`config.mk`:
```
export PLATFORM = asap7
export DESIGN_NAME = keypad_scanner_flat
export DESIGN_NICKNAME = d
export VERILOG_FILES = /design/src/rtl/keypad_if.sv /design/src/rtl/keypad_scanner.sv /design/src/flat_wrapper.sv
export SDC_FILE = /design/constraint.sdc
export NUM_CORES = 1
export LEC_CHECK = 0
export BUFFER_PORTS_ARGS = -buffer_cell BUFx2_ASAP7_75t_R
export CORE_MARGIN = 2.5
export CORE_UTILIZATION = 45
export CORNER = BC
export DETAILED_ROUTE_END_ITERATION = 12
export PLACE_DENSITY = 0.66
export SETUP_SLACK_MARGIN = 5.0
export SLEW_MARGIN = 30
export SYNTH_ARGS = -nofsm -noshare
export SYNTH_HDL_FRONTEND = slang
export SYNTH_SLANG_ARGS = --single-unit
export TNS_END_PERCENT = 1
```
`constraint.sdc`:
```
# times in ps, capacitances in fF
create_clock -name clk -period 400 [get_ports clk]
set_clock_uncertainty 20 [all_clocks]
set_input_delay 80 -clock clk [delete_from_list [all_inputs] [get_ports clk]]
set_output_delay 80 -clock clk [all_outputs]
set_load 1 [all_outputs]
```
`src/rtl/keypad_if.sv`:
```
// Keypad matrix lines plus the accepted-key outputs of keypad_scanner.
// The scanner takes the master modport; the consumer of key codes takes slave.
interface keypad_if;
  logic [3:0] row;
  logic [3:0] col;
  logic [3:0] key_code;
  logic       key_valid;
  logic       key_held;

  modport master (
    input  row,
    output col,
    output key_code,
    output key_valid,
    output key_held
  );

  modport slave (
    output row,
    input  col,
    input  key_code,
    input  key_valid,
    input  key_held
  );
endinterface

```
`src/rtl/keypad_scanner.sv`:
```
// 4x4 matrix keypad scanner with whole-scan debounce and hex encoding.
// Define KEYPAD_REPEAT_EN to add auto-repeat of key_valid while a key is held.
module keypad_scanner #(
  parameter int CLK_PER_COL        = 100_000,
  parameter int DEBOUNCE_SCANS     = 4,
  parameter int REPEAT_DELAY_SCANS = 125,
  parameter int REPEAT_RATE_SCANS  = 25
) (
  input  logic     clk,
  input  logic     reset,
  keypad_if.master kp
);

  localparam int TW = (CLK_PER_COL > 1) ? $clog2(CLK_PER_COL) : 1;
  localparam int CW = $clog2(DEBOUNCE_SCANS + 1);
  localparam logic [TW-1:0] TICK_LAST = TW'(CLK_PER_COL - 1);
  localparam logic [CW-1:0] DEB_LAST  = CW'(DEBOUNCE_SCANS - 1);

  typedef enum logic [1:0] {IDLE, DEB_PRESS, PRESSED, DEB_RELEASE} state_t;

  logic [3:0]    rs_meta, rs;
  logic [TW-1:0] tick;
  logic [1:0]    c;
  logic [15:0]   image;
  logic          scan_done;
  state_t        state;
  logic [CW-1:0] cnt;
  logic [3:0]    cand;
  logic [1:0]    ones;
  logic [3:0]    hit_idx;
  logic [3:0]    hit_code;
  logic          hit_none, hit_single;

  // Image bit 4*c+r corresponds to row r of column c.
  function automatic logic [3:0] key_map(input logic [3:0] idx);
    case (idx)
      4'd0:  key_map = 4'h1;  4'd1:  key_map = 4'h4;
      4'd2:  key_map = 4'h7;  4'd3:  key_map = 4'h0;
      4'd4:  key_map = 4'h2;  4'd5:  key_map = 4'h5;
      4'd6:  key_map = 4'h8;  4'd7:  key_map = 4'hF;
      4'd8:  key_map = 4'h3;  4'd9:  key_map = 4'h6;
      4'd10: key_map = 4'h9;  4'd11: key_map = 4'hE;
      4'd12: key_map = 4'hA;  4'd13: key_map = 4'hB;
      4'd14: key_map = 4'hC;  default: key_map = 4'hD;
    endcase
  endfunction

  assign kp.col = ~(4'b0001 << c);

  // Rows are sampled at the last tick of a column, long after the 2-flop sync settles.
  always_ff @(posedge clk or posedge reset) begin
    if (reset) begin
      rs_meta   <= '1;
      rs        <= '1;
      tick      <= '0;
      c         <= '0;
      image     <= '0;
      scan_done <= 1'b0;
    end else begin
      rs_meta   <= kp.row;
      rs        <= rs_meta;
      scan_done <= (tick == TICK_LAST) && (c == 2'd3);
      if (tick == TICK_LAST) begin
        tick                  <= '0;
        image[{c, 2'b00} +: 4] <= ~rs;
        c                     <= c + 2'd1;
      end else begin
        tick <= tick + 1'b1;
      end
    end
  end

  always_comb begin
    ones    = '0;
    hit_idx = '0;
    for (int unsigned i = 0; i < 16; i++) begin
      if (image[i]) begin
        if (ones != 2'd2) ones = ones + 2'd1;
        hit_idx = 4'(i);
      end
    end
    hit_none   = (ones == 2'd0);
    hit_single = (ones == 2'd1);
    hit_code   = key_map(hit_idx);
  end

`ifdef KEYPAD_REPEAT_EN
  localparam int RMAX = (REPEAT_DELAY_SCANS > REPEAT_RATE_SCANS) ?
                        REPEAT_DELAY_SCANS : REPEAT_RATE_SCANS;
  localparam int RW = $clog2(RMAX + 1);
  localparam logic [RW-1:0] DELAY_LAST = RW'(REPEAT_DELAY_SCANS - 1);
  localparam logic [RW-1:0] RATE_LAST  = RW'(REPEAT_RATE_SCANS - 1);
  logic [RW-1:0] rep_cnt;
  logic          rep_rate;
`else
  localparam int unused_repeat = REPEAT_DELAY_SCANS + REPEAT_RATE_SCANS;
`endif

  always_ff @(posedge clk or posedge reset) begin
    if (reset) begin
      state        <= IDLE;
      cnt          <= '0;
      cand         <= '0;
      kp.key_code  <= '0;
      kp.key_valid <= 1'b0;
      kp.key_held  <= 1'b0;
`ifdef KEYPAD_REPEAT_EN
      rep_cnt      <= '0;
      rep_rate     <= 1'b0;
`endif
    end else begin
      kp.key_valid <= 1'b0;
`ifdef KEYPAD_REPEAT_EN
      // Repeat state only lives across PRESSED/DEB_RELEASE; any other state clears it.
      if (state == IDLE || state == DEB_PRESS) begin
        rep_cnt  <= '0;
        rep_rate <= 1'b0;
      end
`endif
      if (scan_done) begin
        case (state)
          IDLE: begin
            if (hit_single) begin
              cand <= hit_code;
              if (DEBOUNCE_SCANS == 1) begin
                kp.key_code  <= hit_code;
                kp.key_valid <= 1'b1;
                kp.key_held  <= 1'b1;
                cnt          <= '0;
                state        <= PRESSED;
              end else begin
                cnt   <= CW'(1);
                state <= DEB_PRESS;
              end
            end
          end
          DEB_PRESS: begin
            if (hit_single && hit_code == cand) begin
              if (cnt == DEB_LAST) begin
                kp.key_code  <= cand;
                kp.key_valid <= 1'b1;
                kp.key_held  <= 1'b1;
                cnt          <= '0;
                state        <= PRESSED;
              end else begin
                cnt <= cnt + 1'b1;
              end
            end else if (hit_single) begin
              cand <= hit_code;
              cnt  <= CW'(1);
            end else begin
              cnt   <= '0;
              state <= IDLE;
            end
          end
          PRESSED: begin
            if (hit_none) begin
              if (DEBOUNCE_SCANS == 1) begin
                kp.key_held <= 1'b0;
                cnt         <= '0;
                state       <= IDLE;
              end else begin
                cnt   <= CW'(1);
                state <= DEB_RELEASE;
              end
            end else begin
`ifdef KEYPAD_REPEAT_EN
              if ((!rep_rate && rep_cnt == DELAY_LAST) ||
                  (rep_rate && rep_cnt == RATE_LAST)) begin
                kp.key_valid <= 1'b1;
                rep_cnt      <= '0;
                rep_rate     <= 1'b1;
              end else begin
                rep_cnt <= rep_cnt + 1'b1;
              end
`endif
            end
          end
          DEB_RELEASE: begin
            if (hit_none) begin
              if (cnt == DEB_LAST) begin
                kp.key_held <= 1'b0;
                cnt         <= '0;
                state       <= IDLE;
              end else begin
                cnt <= cnt + 1'b1;
              end
            end else begin
              cnt   <= '0;
              state <= PRESSED;
            end
          end
          default: state <= IDLE;
        endcase
      end
    end
  end

endmodule
```
`src/flat_wrapper.sv`:
```
// flat-port wrapper written by rule: the top's interface ports become plain ports
module keypad_scanner_flat 
#(
  parameter int CLK_PER_COL        = 100_000,
  parameter int DEBOUNCE_SCANS     = 4,
  parameter int REPEAT_DELAY_SCANS = 125,
  parameter int REPEAT_RATE_SCANS  = 25
)
  (clk, reset, kp_row, kp_col, kp_key_code, kp_key_valid, kp_key_held);
  keypad_if kp_i ();
  input  logic clk;
  input  logic reset;
  input wire logic [$bits(kp_i.row)-1:0] kp_row;
  output wire logic [$bits(kp_i.col)-1:0] kp_col;
  output wire logic [$bits(kp_i.key_code)-1:0] kp_key_code;
  output wire logic [$bits(kp_i.key_valid)-1:0] kp_key_valid;
  output wire logic [$bits(kp_i.key_held)-1:0] kp_key_held;
  assign kp_i.row = kp_row;
  assign kp_col = kp_i.col;
  assign kp_key_code = kp_i.key_code;
  assign kp_key_valid = kp_i.key_valid;
  assign kp_key_held = kp_i.key_held;
  keypad_scanner #(.CLK_PER_COL(CLK_PER_COL), .DEBOUNCE_SCANS(DEBOUNCE_SCANS), .REPEAT_DELAY_SCANS(REPEAT_DELAY_SCANS), .REPEAT_RATE_SCANS(REPEAT_RATE_SCANS)) u_core (.clk(clk), .reset(reset), .kp(kp_i));
endmodule
```
# Word-level counts from Yosys, hierarchy flattened
# Memories as Yosys holds them, arrays and structs flattened.
# Index checks and enable logic that the tools add are counted.
# word_totals
regBits	59
rom_bits	64
inputBits	6
output_inout_bits	10
wordCells	156
mem_count	1
# classes
add_sub_neg	19
eq_ne	33
shifts	3
n_mux	75
n_bitwise	2
n_reduce_logical	11
# mem_list
memory	depth	width	read_ports	rd_clocked_by_memory_dff	wr	line	source
(no name shown)	16	4	1	0	0	keypad_scanner.sv:36	case (idx)
# ops
op	count
2-bit two-way mux	39
4-bit two-way mux	10
2-bit by 1-bit adder with 2-bit output (second input constant)	15
2-bit inequality test (second input constant)	15
3-bit two-way mux	9
17-bit by 1-bit adder with 17-bit output (second input constant)	1
17-bit == test (second input constant)	1
17-bit two-way mux	1
16-bit bitwise mux	1
4-bit by 6-bit variable shift with 16-bit output (first input constant)	1
4-bit by 6-bit indexed part select with 16-bit output	1
2-bit by 1-bit inequality test with 1-bit output (second input constant)	6
3-bit one-hot mux with 4 select lines	1
6-bit AND reduction	2
1-bit two-way mux	11
3-bit inequality test (second input constant)	3
4-bit NOT	2
2-bit one-hot mux with 4 select lines	1
4-bit one-hot mux with 2 select lines	1
2-bit == test (second input constant)	3
4-bit negation with 6-bit output	1
3-bit AND reduction	2
2-bit by 1-bit == test with 1-bit output (second input constant)	2
4-bit == test	1
10 further kinds	13

# Logic depth before layout (Yosys ltp)
# Gate-level depths: netlist of run 1.
# depth
depth_word	51
depth_mapped	13
depth_no_buf	11

# Worst setup path after synthesis of run 1
# Ideal clock, no wire load.
# synth_path
path_kind	reg2reg
from	reg u_core.image[4]
to	reg u_core.state[0]
setup_time_ps	15.6
arrival_ps	311.3
required_time_ps	364.4
path_slack_ps	53.1
stages_incl_launch_ff	13
path_buffers	1
period_less_slack_ps	346.9
cell_sequence	DFFASRHQNx1 -> BUFx6f -> AND5x1 -> NAND2x1 -> AND5x1 -> AO221x1 -> AO211x2 -> OR4x1 -> AOI21x1 -> OA31x2 -> OA31x2 -> OA21x2 -> XNOR2x1
# synth_between
elab_chain_cells	38
elab_cells_between_ends	71
classes_between	add/sub (11); eq/ne (18); mux (38); reduce/logical (3); memory (1)
# synth_rtl
item	line	source
start: declaration	keypad_scanner.sv:24	logic [15:0] image;
start signal: indexed assignment	keypad_scanner.sv:65	image[{c, 2'b00} +: 4] <= ~rs;
2-bit two-way mux	keypad_scanner.sv:77	if (image[i]) begin
2-bit by 1-bit adder with 2-bit output or 2-bit inequality test (tied branches)	keypad_scanner.sv:78	if (ones != 2'd2) ones = ones + 2'd1;
2-bit two-way mux	keypad_scanner.sv:78	
2-bit two-way mux	keypad_scanner.sv:77	
2-bit by 1-bit adder with 2-bit output or 2-bit inequality test (tied branches)	keypad_scanner.sv:78	
2-bit two-way mux	keypad_scanner.sv:78	
2-bit two-way mux	keypad_scanner.sv:77	
2-bit by 1-bit adder with 2-bit output or 2-bit inequality test (tied branches)	keypad_scanner.sv:78	
[22 not listed]	-	
2-bit two-way mux	keypad_scanner.sv:77	
2-bit by 1-bit adder with 2-bit output or 2-bit inequality test (tied branches)	keypad_scanner.sv:78	
2-bit two-way mux	keypad_scanner.sv:78	
2-bit two-way mux	keypad_scanner.sv:77	
2-bit by 1-bit == test with 1-bit output	keypad_scanner.sv:83	hit_single = (ones == 2'd1);
1-bit logical AND	keypad_scanner.sv:138	if (hit_single && hit_code == cand) begin
3-bit inequality test (no source line) or 2-bit two-way mux (tied branches)	-	
6-bit AND reduction (no source line) or 2-bit one-hot mux with 4 select lines (tied branches)	-	
end signal: assignment	keypad_scanner.sv:133	state <= DEB_PRESS;
end signal: assignment	keypad_scanner.sv:144	state <= PRESSED;
end signal: assignment	keypad_scanner.sv:153	state <= IDLE;
end: declaration	keypad_scanner.sv:26	state_t state;
# Parallel ways exist; a longest one is shown, timed or not.
# A chain may end at the register's enable or synchronous reset.

# Worst setup path in the final report of run 1
# layout_path
from	reg u_core.image[2]
to	reg u_core.state[0]
# layout_between
elab_chain_cells	44
elab_cells_between_ends	81
classes_between	add/sub (13); eq/ne (20); mux (44); reduce/logical (3); memory (1)
# layout_rtl
item	line
2-bit two-way mux	keypad_scanner.sv:77
2-bit by 1-bit adder with 2-bit output or 2-bit inequality test (tied branches)	keypad_scanner.sv:78
2-bit two-way mux	keypad_scanner.sv:78
2-bit two-way mux	keypad_scanner.sv:77
2-bit by 1-bit adder with 2-bit output or 2-bit inequality test (tied branches)	keypad_scanner.sv:78
2-bit two-way mux	keypad_scanner.sv:78
2-bit two-way mux	keypad_scanner.sv:77
2-bit by 1-bit adder with 2-bit output or 2-bit inequality test (tied branches)	keypad_scanner.sv:78
[28 not listed]	-
2-bit two-way mux	keypad_scanner.sv:77
2-bit by 1-bit adder with 2-bit output or 2-bit inequality test (tied branches)	keypad_scanner.sv:78
2-bit two-way mux	keypad_scanner.sv:78
2-bit two-way mux	keypad_scanner.sv:77
2-bit by 1-bit == test with 1-bit output	keypad_scanner.sv:83
1-bit logical AND	keypad_scanner.sv:138
3-bit inequality test (no source line) or 2-bit two-way mux (tied branches)	-
6-bit AND reduction (no source line) or 2-bit one-hot mux with 4 select lines (tied branches)	-
# Parallel ways exist; a longest one is shown, timed or not.

==> results.md, run 1 <==
* Worst EP required at 411 ps
* CP startpoint: u_core.image[2]$_DFFE_PP0P_
* Crit start category: register
* Synthesized area per cell at approximately 0.14 um^2
* CP Depth at 11
* Ratio of cells with drive above 1 in the final layout at 30.9%
* TritonCTS clock tree: done
* Synth-to-layout area growth at 11.9%
* RSZ-0062 raised after global routing: false
* Ant. Diodes at 0
* GPL Wtd Cong at approximately 0.57
* HP Class: in2reg
* Total CTS buffers at 9
* Top FF cell, synth: DFFASRHQNx1
* Placed inst area at roughly 58 um^2
* Yosys warns at 1
* Setup Buffers After CTS at 0
* Grt total ovfl at 0
* Dpl hpwl at just over 700 um
* Vias in the first global route at around 3300
* Post-synthesis sequential area ratio at 41.6%
* Mapped Cells at 372
* Most frequent cells in the layout: 59 x DFFASRHQNx1, 59 x TIEHIx1, 44 x NAND2x1, 40 x INVx1, 34 x OA21x2
* I/O pin count at 16
* DIE HEIGHT at 15.9 um
* Routed vias at 3413
* Sw power at 95.0 uW
* CP arrival at a little under 400 ps
* Number of cell rows at 39
* All-Layer GR Usage at roughly 4.5%
* Final Slew Violations at 0
* Final setup vio count at 0
* Fin area at approximately 60 um^2
* DIE AREA at ~250 um^2
* Worst-skew pair later-pin latency at between 40 and 50 ps
* LEAKAGE at 33.9 nW
* Cell family with most CP delay: compound AO/OA/AOI/OAI gates
* Internal power at between 200 and 250 uW
* Clock share of power at 55.8%
* FF+latch count, synth at about 60
* Final setup TNS at 0 ps
* Slew margin rel. at between 60% and 70%
* Final core utilization at 52.7%
* Combinational power share at between 3 and 4%
* Worst-case reg-to-reg path depth at 11
* Sink Count at between 50 and 60
* Worst Setup Path Type: reg2reg
* Routed WL at about 890 um
* Outcome: finished, final reports clean
* CTS root buf: BUFx4
* PwrDens at 5460 nW/um^2
* Unique cell type count in the Yosys netlist at 41
* # hold bufs at CTS at 0
* CP bufs+invs at 0
* Pre-Repair DR Iteration Count at 3
* WL/cell at between 1.5 and 2 um
* Minimum clock period at approximately 380 ps
* Initial Util at about 47%
* Final worst path period share at between 90% and 100%
* Fillers at 590
* Chip Width at 15.9 um
* H-tree lvl count at 3
* Reg power frac at between 40% and 50%
* Post-DR vias/cell at about 6.5
* Async set-reset flop share out of synthesis at 100%
* Core Area at between 100 and 150 um^2
* R2R setup slack at between 20 and 25 ps
* NumNets Final at roughly 450
* RR Endpoint: u_core.state[0]$_DFFE_PP0P_
* Slowest CP cell: DFFASRHQNx1
* Worst-case vdd ir drop at 3.11 mV
* Detail Route Antenna Nets at 0
* Initial drt markers at 68
* Critical path endpoint category: register
* DRC at 0
* Hold Violations, Final at 0
* CP endpoint: u_core.state[0]$_DFFE_PP0P_
* Switching Fraction at around 29%
* Critical-path cell list: XNOR2x1, OR4x2, AND5x1, AO221x1, AO211x2, OR4x1, AOI21x1, OA31x2, OA31x2, OA21x2, XNOR2x1
* Max clock buf depth at 2
* Largest net degree at the start of global routing at 32
* CP max FO at 8
* First-pass GRT wire length at about 1500 um
* Number of port buffers at 15
* Max-cap violations at 0
* Slew @ Worst Pin at ~120 ps
* Clk pin slew, worst setup/hold paths at about 16 ps
* Reg-to-reg startpoint: u_core.image[2]$_DFFE_PP0P_
* Netlist Area Pre-Place at 53.8 um^2
* Resized Gates After CTS at 0
* FMAX at 2.64 GHz
* Max incr delay on CP at 65 ps
## layout make-up
class | count | area, um^2 | area share [%]
tie cells | 59 | 2.58 | 4.29
well taps | 78 | 2.27 | 3.78
inverters | 41 | 1.81 | 3.00
multi-input cells | 251 | 27.5 | 45.7
clock inverters | 3 | 0.233 | 0.388
repair buffers | 24 | 1.88 | 3.12
flip-flops and latches | 59 | 22.4 | 37.2
clock buffers | 13 | 1.57 | 2.62
## stage by stage
stage	total power [mW]	setup WS, ps	cells	hold slack, ps
6_report	0.328	21.5	528	11.2
5_1_grt	0.340	11.6	528	8.98
4_1_cts	0.331	21.8	528	10.5
3_5_place_dp	0.149	25.5	512	11.7
3_3_place_gp	0.149	31.0	512	11.4
2_1_floorplan	0.146	53.1	430	10.8
## synthesized netlist by cell type (all sizes together), types with 9 or more instances
cell type / number / area, um^2
OR3: 11 / 0.991
AO21: 18 / 1.57
AND3: 21 / 1.84
OA21: 34 / 3.47
OAI21: 11 / 1.28
AND4: 10 / 1.02
XNOR2: 10 / 1.65
XOR2: 9 / 1.44
BUF: 20 / 2.10
INV: 41 / 1.79
AND2: 24 / 2.10
DFFASRHQN: 59 / 22.4
AOI21: 11 / 1.28
NAND2: 44 / 3.85
## registers in the layout, summed over array words and instances, names as in the netlist
register	flops
u_core.c	2
u_core.kp.key_held	1
u_core.kp.key_code	4
u_core.tick	17
u_core.rs	4
u_core.kp.key_valid	1
u_core.scan_done	1
u_core.state	2
u_core.image	16
u_core.cand	4
u_core.rs_meta	4
u_core.cnt	3
## worst reg2reg max path, delay by kind of cell (launching register included)
| family | cells | stage delay (ps) |
|---|---|---|
| AO/OA/AOI/OAI | 6 | 138 |
| AND/OR/NAND/NOR | 3 | 100 |
| flip-flops | 1 | 65 |
| XOR/XNOR | 2 | 40 |
## how the worst min path moves through the flow
stage	cells after the start	to	from
global placement	1	u_core.rs[1]$_DFF_PP1_	u_core.rs_meta[1]$_DFF_PP1_
finish	1	u_core.rs_meta[3]$_DFF_PP1_	kp_row[3]
CTS	1	u_core.rs_meta[1]$_DFF_PP1_	kp_row[1]
floorplan	1	u_core.rs[0]$_DFF_PP1_	u_core.rs_meta[0]$_DFF_PP1_
global route	1	u_core.rs_meta[1]$_DFF_PP1_	kp_row[1]
detailed placement	1	u_core.rs[1]$_DFF_PP1_	u_core.rs_meta[1]$_DFF_PP1_
## layer usage
metal | wire, um | vias to the layer above | track usage (%)
M7 | 0 | - | 0
M6 | 0 | 0 | 0
M5 | 19 | 0 | 1.43
M4 | 68 | 22 | 1.63
M3 | 451 | 139 | 9.13
M2 | 345 | 1904 | 9.74
M1 | - | 1348 | -
## power groups by stage
stage	combinational, mW	clock (mW)	sequential (mW)
2_1_floorplan	0.00896	0	0.137
3_3_place_gp	0.0115	0	0.137
3_5_place_dp	0.0116	0	0.137
4_1_cts	0.0116	0.186	0.134
5_1_grt	0.0129	0.194	0.134
6_report	0.0117	0.183	0.134
## cell families (layout without fill, tap and decap cells)
logic type      count (synthesis)  after routing  synth area share [%]
xor+xnor                       19             19                  5.75
other cells                     1             59                0.0813
flops                          59             59                  41.6
fa+ha+maj                       1              1                 0.244
compound gates                 95             95                  21.3
buf+inv                        61             81                  7.24
simple gates                  136            136                  23.9
Note: power is estimated with default switching activity, not from simulation.
==> run 2: changes to the inputs <==
- BUFFER_PORTS_ARGS: -buffer_cell BUFx2_ASAP7_75t_R -> not set
- DONT_BUFFER_PORTS: not set -> 1
- GPL_ROUTABILITY_DRIVEN: not set -> 0
- PLACE_DENSITY: 0.66 -> 0.65
==> run 2 against run 1 <==
Non-clock buffer count down 12. Critical path depth unchanged. Combinational power down 5%. Maximum frequency up 0.12%. First-iteration DRC count up 46%. Wire length down 3.8%. Largest power group unchanged.
==> results.md, run 2 (synthesis gave the netlist of run 1 again) <==
* Number of port buffers at 0
* LEAKAGE at roughly 33 nW
* Worst slack, placed at approximately 27 ps
* Setup ws final at around 22 ps
* Number of flip-flops in the largest register at 17
* Routed WL at about 850 um
* I/O pin count at 16
* Worst Setup Path Type: reg2reg
* DRC at 0
* Total power at between 300 and 400 uW
* Critical-path cell list: AND5x1, NAND2x1, AND5x1, AO221x1, AO211x2, AO21x1, AND2x2, AO21x1, OR4x1, NAND2x1, OA21x2
* Hold path depth at 1
* WHS at 9.66 ps
* Final setup vio count at 0
* Outcome: finished, final reports clean
* CP arrival at 390 ps
* Vias in the first global route at just over 3000
* Clk pin slew, worst setup/hold paths at around 17 ps
* Ant. Diodes at 0
* First-pass GRT wire length at around 1400 um
* Worst-case reg-to-reg path depth at 11
* Max clock buf depth at 2
* Final Slew Violations at 0
* NumNets Final at approximately 440
* Fillers at ~600
* Most frequent cells in the layout: 59 x DFFASRHQNx1, 59 x TIEHIx1, 44 x NAND2x1, 40 x INVx1, 34 x OA21x2
* Pre-Repair DR Iteration Count at 4
* FMAX at approximately 2.6 GHz
* Setup Buffers After CTS at 0
* Placed instance count at around 500
* Final core utilization at 51.8%
* RSZ-0062 raised after global routing: false
* DIE HEIGHT at approximately 16 um
* Slew margin rel. at between 60% and 70%
* Worst EP required at 412 ps
* Final setup TNS at 0 ps
* Grt total ovfl at 0
* Hold Violations, Final at 0
* Max-cap violations at 0
* Final worst path period share at 94.5%
* DIE AREA at around 250 um^2
* Total CTS buffers at 9
* PwrDens at approximately 5400 nW/um^2
* Initial drt markers at 99
* Number of cell rows at 39
* Fin area at approximately 59 um^2
* H-tree lvl count at 3
* Initial Util at between 40% and 50%
* Detail Route Antenna Nets at 0
* All-Layer GR Usage at 4.26%
* Dpl hpwl at about 660 um
* HP Class: reg2reg
* WL/cell at 1.65 um
* Worst-skew pair later-pin latency at 46 ps
* Final non-filler cell total at 516
* Routed vias at 3342
* Worst-case vdd ir drop at approximately 2.5 mV
* Slew @ Worst Pin at between 100 and 150 ps
* Largest net degree at the start of global routing at 34
* Top Registers: u_core.tick: 17 flops, u_core.image: 16 flops
* Post-DR vias/cell at ~6.5
* Ratio of cells with drive above 1 in the final layout at just under 30%
* Minimum clock period at 378 ps
* Slowest CP cell: DFFASRHQNx1
* Max incr delay on CP at 67 ps
* CTS root buf: BUFx4
* Largest reg by FF count: u_core.tick
* Placed inst area at ~57 um^2
* Core Area at about 110 um^2
* CP max FO at 10
* Synth-to-layout area growth at 10.2%
* Chip Width at about 16 um
* TritonCTS clock tree: done
* Critical path endpoint category: register
* Crit start category: register
* Sink Count at 59
[run 2: report_power, final]
group	switching [mW]	internal, mW	total (mW)	leakage, nW
clock	0.0887	0.0892	0.178	1.38
sequential	0.00127	0.132	0.133	6.12
combinational	0.00994	0.00110	0.0111	25.5
[run 2: critical path: cells and delay by family (launching register included)]
family          cells  cell delay [ps]
flops               1               67
simple gates        6              164
compound gates      5              109
[run 2: area by class of cell]
class | instances | area [um^2] | area share [%]
multi-input cells | 251 | 27.5 | 46.4
flip-flops and latches | 59 | 22.4 | 37.7
clock buffers | 11 | 1.33 | 2.24
repair buffers | 12 | 0.991 | 1.67
tie cells | 59 | 2.58 | 4.36
well taps | 78 | 2.27 | 3.84
clock inverters | 5 | 0.423 | 0.714
inverters | 41 | 1.81 | 3.05
[run 2: path summary, 6_finish.rpt]
kind	endpoint	startpoint	slack, ps
hold reg to reg	u_core.rs[3]$_DFF_PP1_	u_core.rs_meta[3]$_DFF_PP1_	10
min in group asynchronous	u_core.cnt[1]$_DFFE_PP0P_	reset	22
setup / recovery	u_core.cand[2]$_DFFE_PP0P_	u_core.image[3]$_DFFE_PP0P_	22
setup reg to reg	u_core.cand[2]$_DFFE_PP0P_	u_core.image[3]$_DFFE_PP0P_	22
hold / removal	u_core.rs[3]$_DFF_PP1_	u_core.rs_meta[3]$_DFF_PP1_	10
max in group asynchronous	u_core.tick[6]$_DFF_PP0_	reset	265
[run 2: routing by layer]
layer,vias up,GRT usage (%),wire [um]
M1,1326,-,-
M2,1907,9.59,351
M3,95,8.27,423
M4,14,1.63,62
M5,0,1.29,14
M6,0,0,0
M7,-,0,0
[run 2: what timing repair did]
| action | CTS | global route |
|---|---|---|
| hold buffers | 4 | 0 |
| endpoints found under the hold margin | 4 | 0 |
| resized for setup | 0 | 0 |
==> run 3: changes to the inputs <==
- PLACE_DENSITY: 0.65 -> not set
==> run 3 against run 2 <==
Global-route usage increased by 0.12 points. Hold slack improved by 0.66 ps. Design area increased by 0.52%. Combinational power about the same. Non-clock buffer count increased by 1. Flip-flop and latch count unchanged. Total power increased by 7.5%. Worst setup slack got worse by 0.62 ps. Critical endpoint unchanged.
==> results.md, run 3 (synthesis gave the netlist of run 1 again) <==
* Outcome: finished, final reports clean
* Minimum clock period at between 300 and 400 ps
* CP arrival at just under 400 ps
* Dpl hpwl at slightly below 700 um
* Number of port buffers at 0
* Post-DR vias/cell at ~6.4
* WHS at 10.3 ps
* Vias in the first global route at between 3000 and 4000
* Total power at between 300 and 400 uW
* CTS root buf: BUFx4
* Routed WL at 873 um
* Placed instance count at 497
* CP max FO at 10
* Grt total ovfl at 0
* Core Area at approximately 110 um^2
* H-tree lvl count at 3
* LEAKAGE at roughly 33 nW
* First-pass GRT wire length at around 1400 um
* Fillers at 625
* Largest reg by FF count: u_core.tick
* Pre-Repair DR Iteration Count at 2
* Worst EP required at 412 ps
* Cell family with most CP delay: simple AND/OR/NAND/NOR gates
* Final worst path period share at between 90 and 100%
* Detail Route Antenna Nets at 0
* DIE HEIGHT at 15.9 um
* Sink Count at 59
* Most frequent cells in the layout: 59 x DFFASRHQNx1, 59 x TIEHIx1, 44 x NAND2x1, 40 x INVx1, 34 x OA21x2
* Synth-to-layout area growth at 10.7%
* Initial Util at between 40% and 50%
* DRC at 0
* Top Registers: u_core.tick: 17 flops, u_core.image: 16 flops
* PwrDens at 5820 nW/um^2
* Critical path endpoint category: register
* WL/cell at around 1.7 um
* Critical-path cell list: AND5x1, NAND2x1, AND5x1, AO221x1, AO211x2, AO21x1, AND2x2, AO21x1, OR4x1, NAND2x1, OA21x2
* Setup Buffers After CTS at 0
* Initial drt markers at 35
* Final setup TNS at 0 ps
* Routed vias at roughly 3300
* Final Slew Violations at 0
* Setup ws final at 21.4 ps
* I/O pin count at 16
* Ant. Diodes at 0
* Max incr delay on CP at between 60 and 70 ps
* Resized Gates After CTS at 0
* Slew @ Worst Pin at approximately 130 ps
* CP bufs+invs at 0
* NumNets Final at 440
* Clk pin slew, worst setup/hold paths at 15 ps
* Final core utilization at about 52%
* Number of cell rows at 39
* Hold Violations, Final at 0
* Worst slack, placed at 26.2 ps
* Fin area at between 50 and 60 um^2
* All-Layer GR Usage at 4.38%
* Number of flip-flops in the largest register at 17
* Placed inst area at between 50 and 60 um^2
* Total CTS buffers at 9
* Slew margin rel. at 58.7%
* Final non-filler cell total at 516
* FMAX at roughly 2.6 GHz
* Largest net degree at the start of global routing at 35
* Chip Width at between 15 and 20 um
* Final setup vio count at 0
* Worst Setup Path Type: reg2reg
* RSZ-0062 raised after global routing: false
* Crit start category: register
* TritonCTS clock tree: done
* Slowest CP cell: DFFASRHQNx1
* Worst-skew pair later-pin latency at about 46 ps
* Worst-case vdd ir drop at between 2 and 3 mV
* Max-cap violations at 0
* HP Class: reg2reg
* Ratio of cells with drive above 1 in the final layout at approximately 29%
* DIE AREA at 254 um^2
* Max clock buf depth at 2
run 3: cell count changes in the layout (fill, tap and decap cells not counted), sizes merged:
cell  delta
INV      -3
BUF      +3
run 3: power breakdown:
group	internal, mW	switching [mW]	total (mW)
Combinational	0.00111	0.00993	0.0111
Clock	0.118	0.0838	0.202
Sequential	0.132	0.00131	0.134
Total	0.251	0.0950	0.346
run 3: final timing paths:
check	from	endpoint	slack, ps	cells past startpoint
worst max-delay path	u_core.image[3]$_DFFE_PP0P_	u_core.cand[2]$_DFFE_PP0P_	21	11
max in group asynchronous	reset	u_core.cand[3]$_DFFE_PP0P_	271	2
min in group asynchronous	reset	u_core.tick[11]$_DFF_PP0_	21	1
worst min-delay path	u_core.rs_meta[0]$_DFF_PP1_	u_core.rs[0]$_DFF_PP1_	10	1
worst min register to register	u_core.rs_meta[0]$_DFF_PP1_	u_core.rs[0]$_DFF_PP1_	10	1
worst max register to register	u_core.image[3]$_DFFE_PP0P_	u_core.cand[2]$_DFFE_PP0P_	21	11
run 3: final cells by class:
cell class	count	area, um^2	area share [%]
clock buffer	13	1.79	3.01
clock inverter	2	0.175	0.294
inverter	41	1.81	3.04
multi-input combinational	251	27.5	46.1
sequential	59	22.4	37.6
tap	78	2.27	3.82
tie	59	2.58	4.33
timing repair buffer	13	1.08	1.81
run 3: metal layers:
| metal | vias up | track usage (%) | routed length [um] |
|---|---|---|---|
| M7 | - | 0 | 0 |
| M6 | 0 | 0 | 0 |
| M5 | 0 | 1.55 | 20 |
| M4 | 16 | 1.82 | 55 |
| M3 | 85 | 8.87 | 447 |
| M2 | 1870 | 9.11 | 350 |
| M1 | 1325 | - | - |
run 3: what timing repair did:
item                                   4_1_cts  5_1_grt
setup endpoints to repair                    0        0
endpoints found under the hold margin        4        0
hold buffers                                 4        0
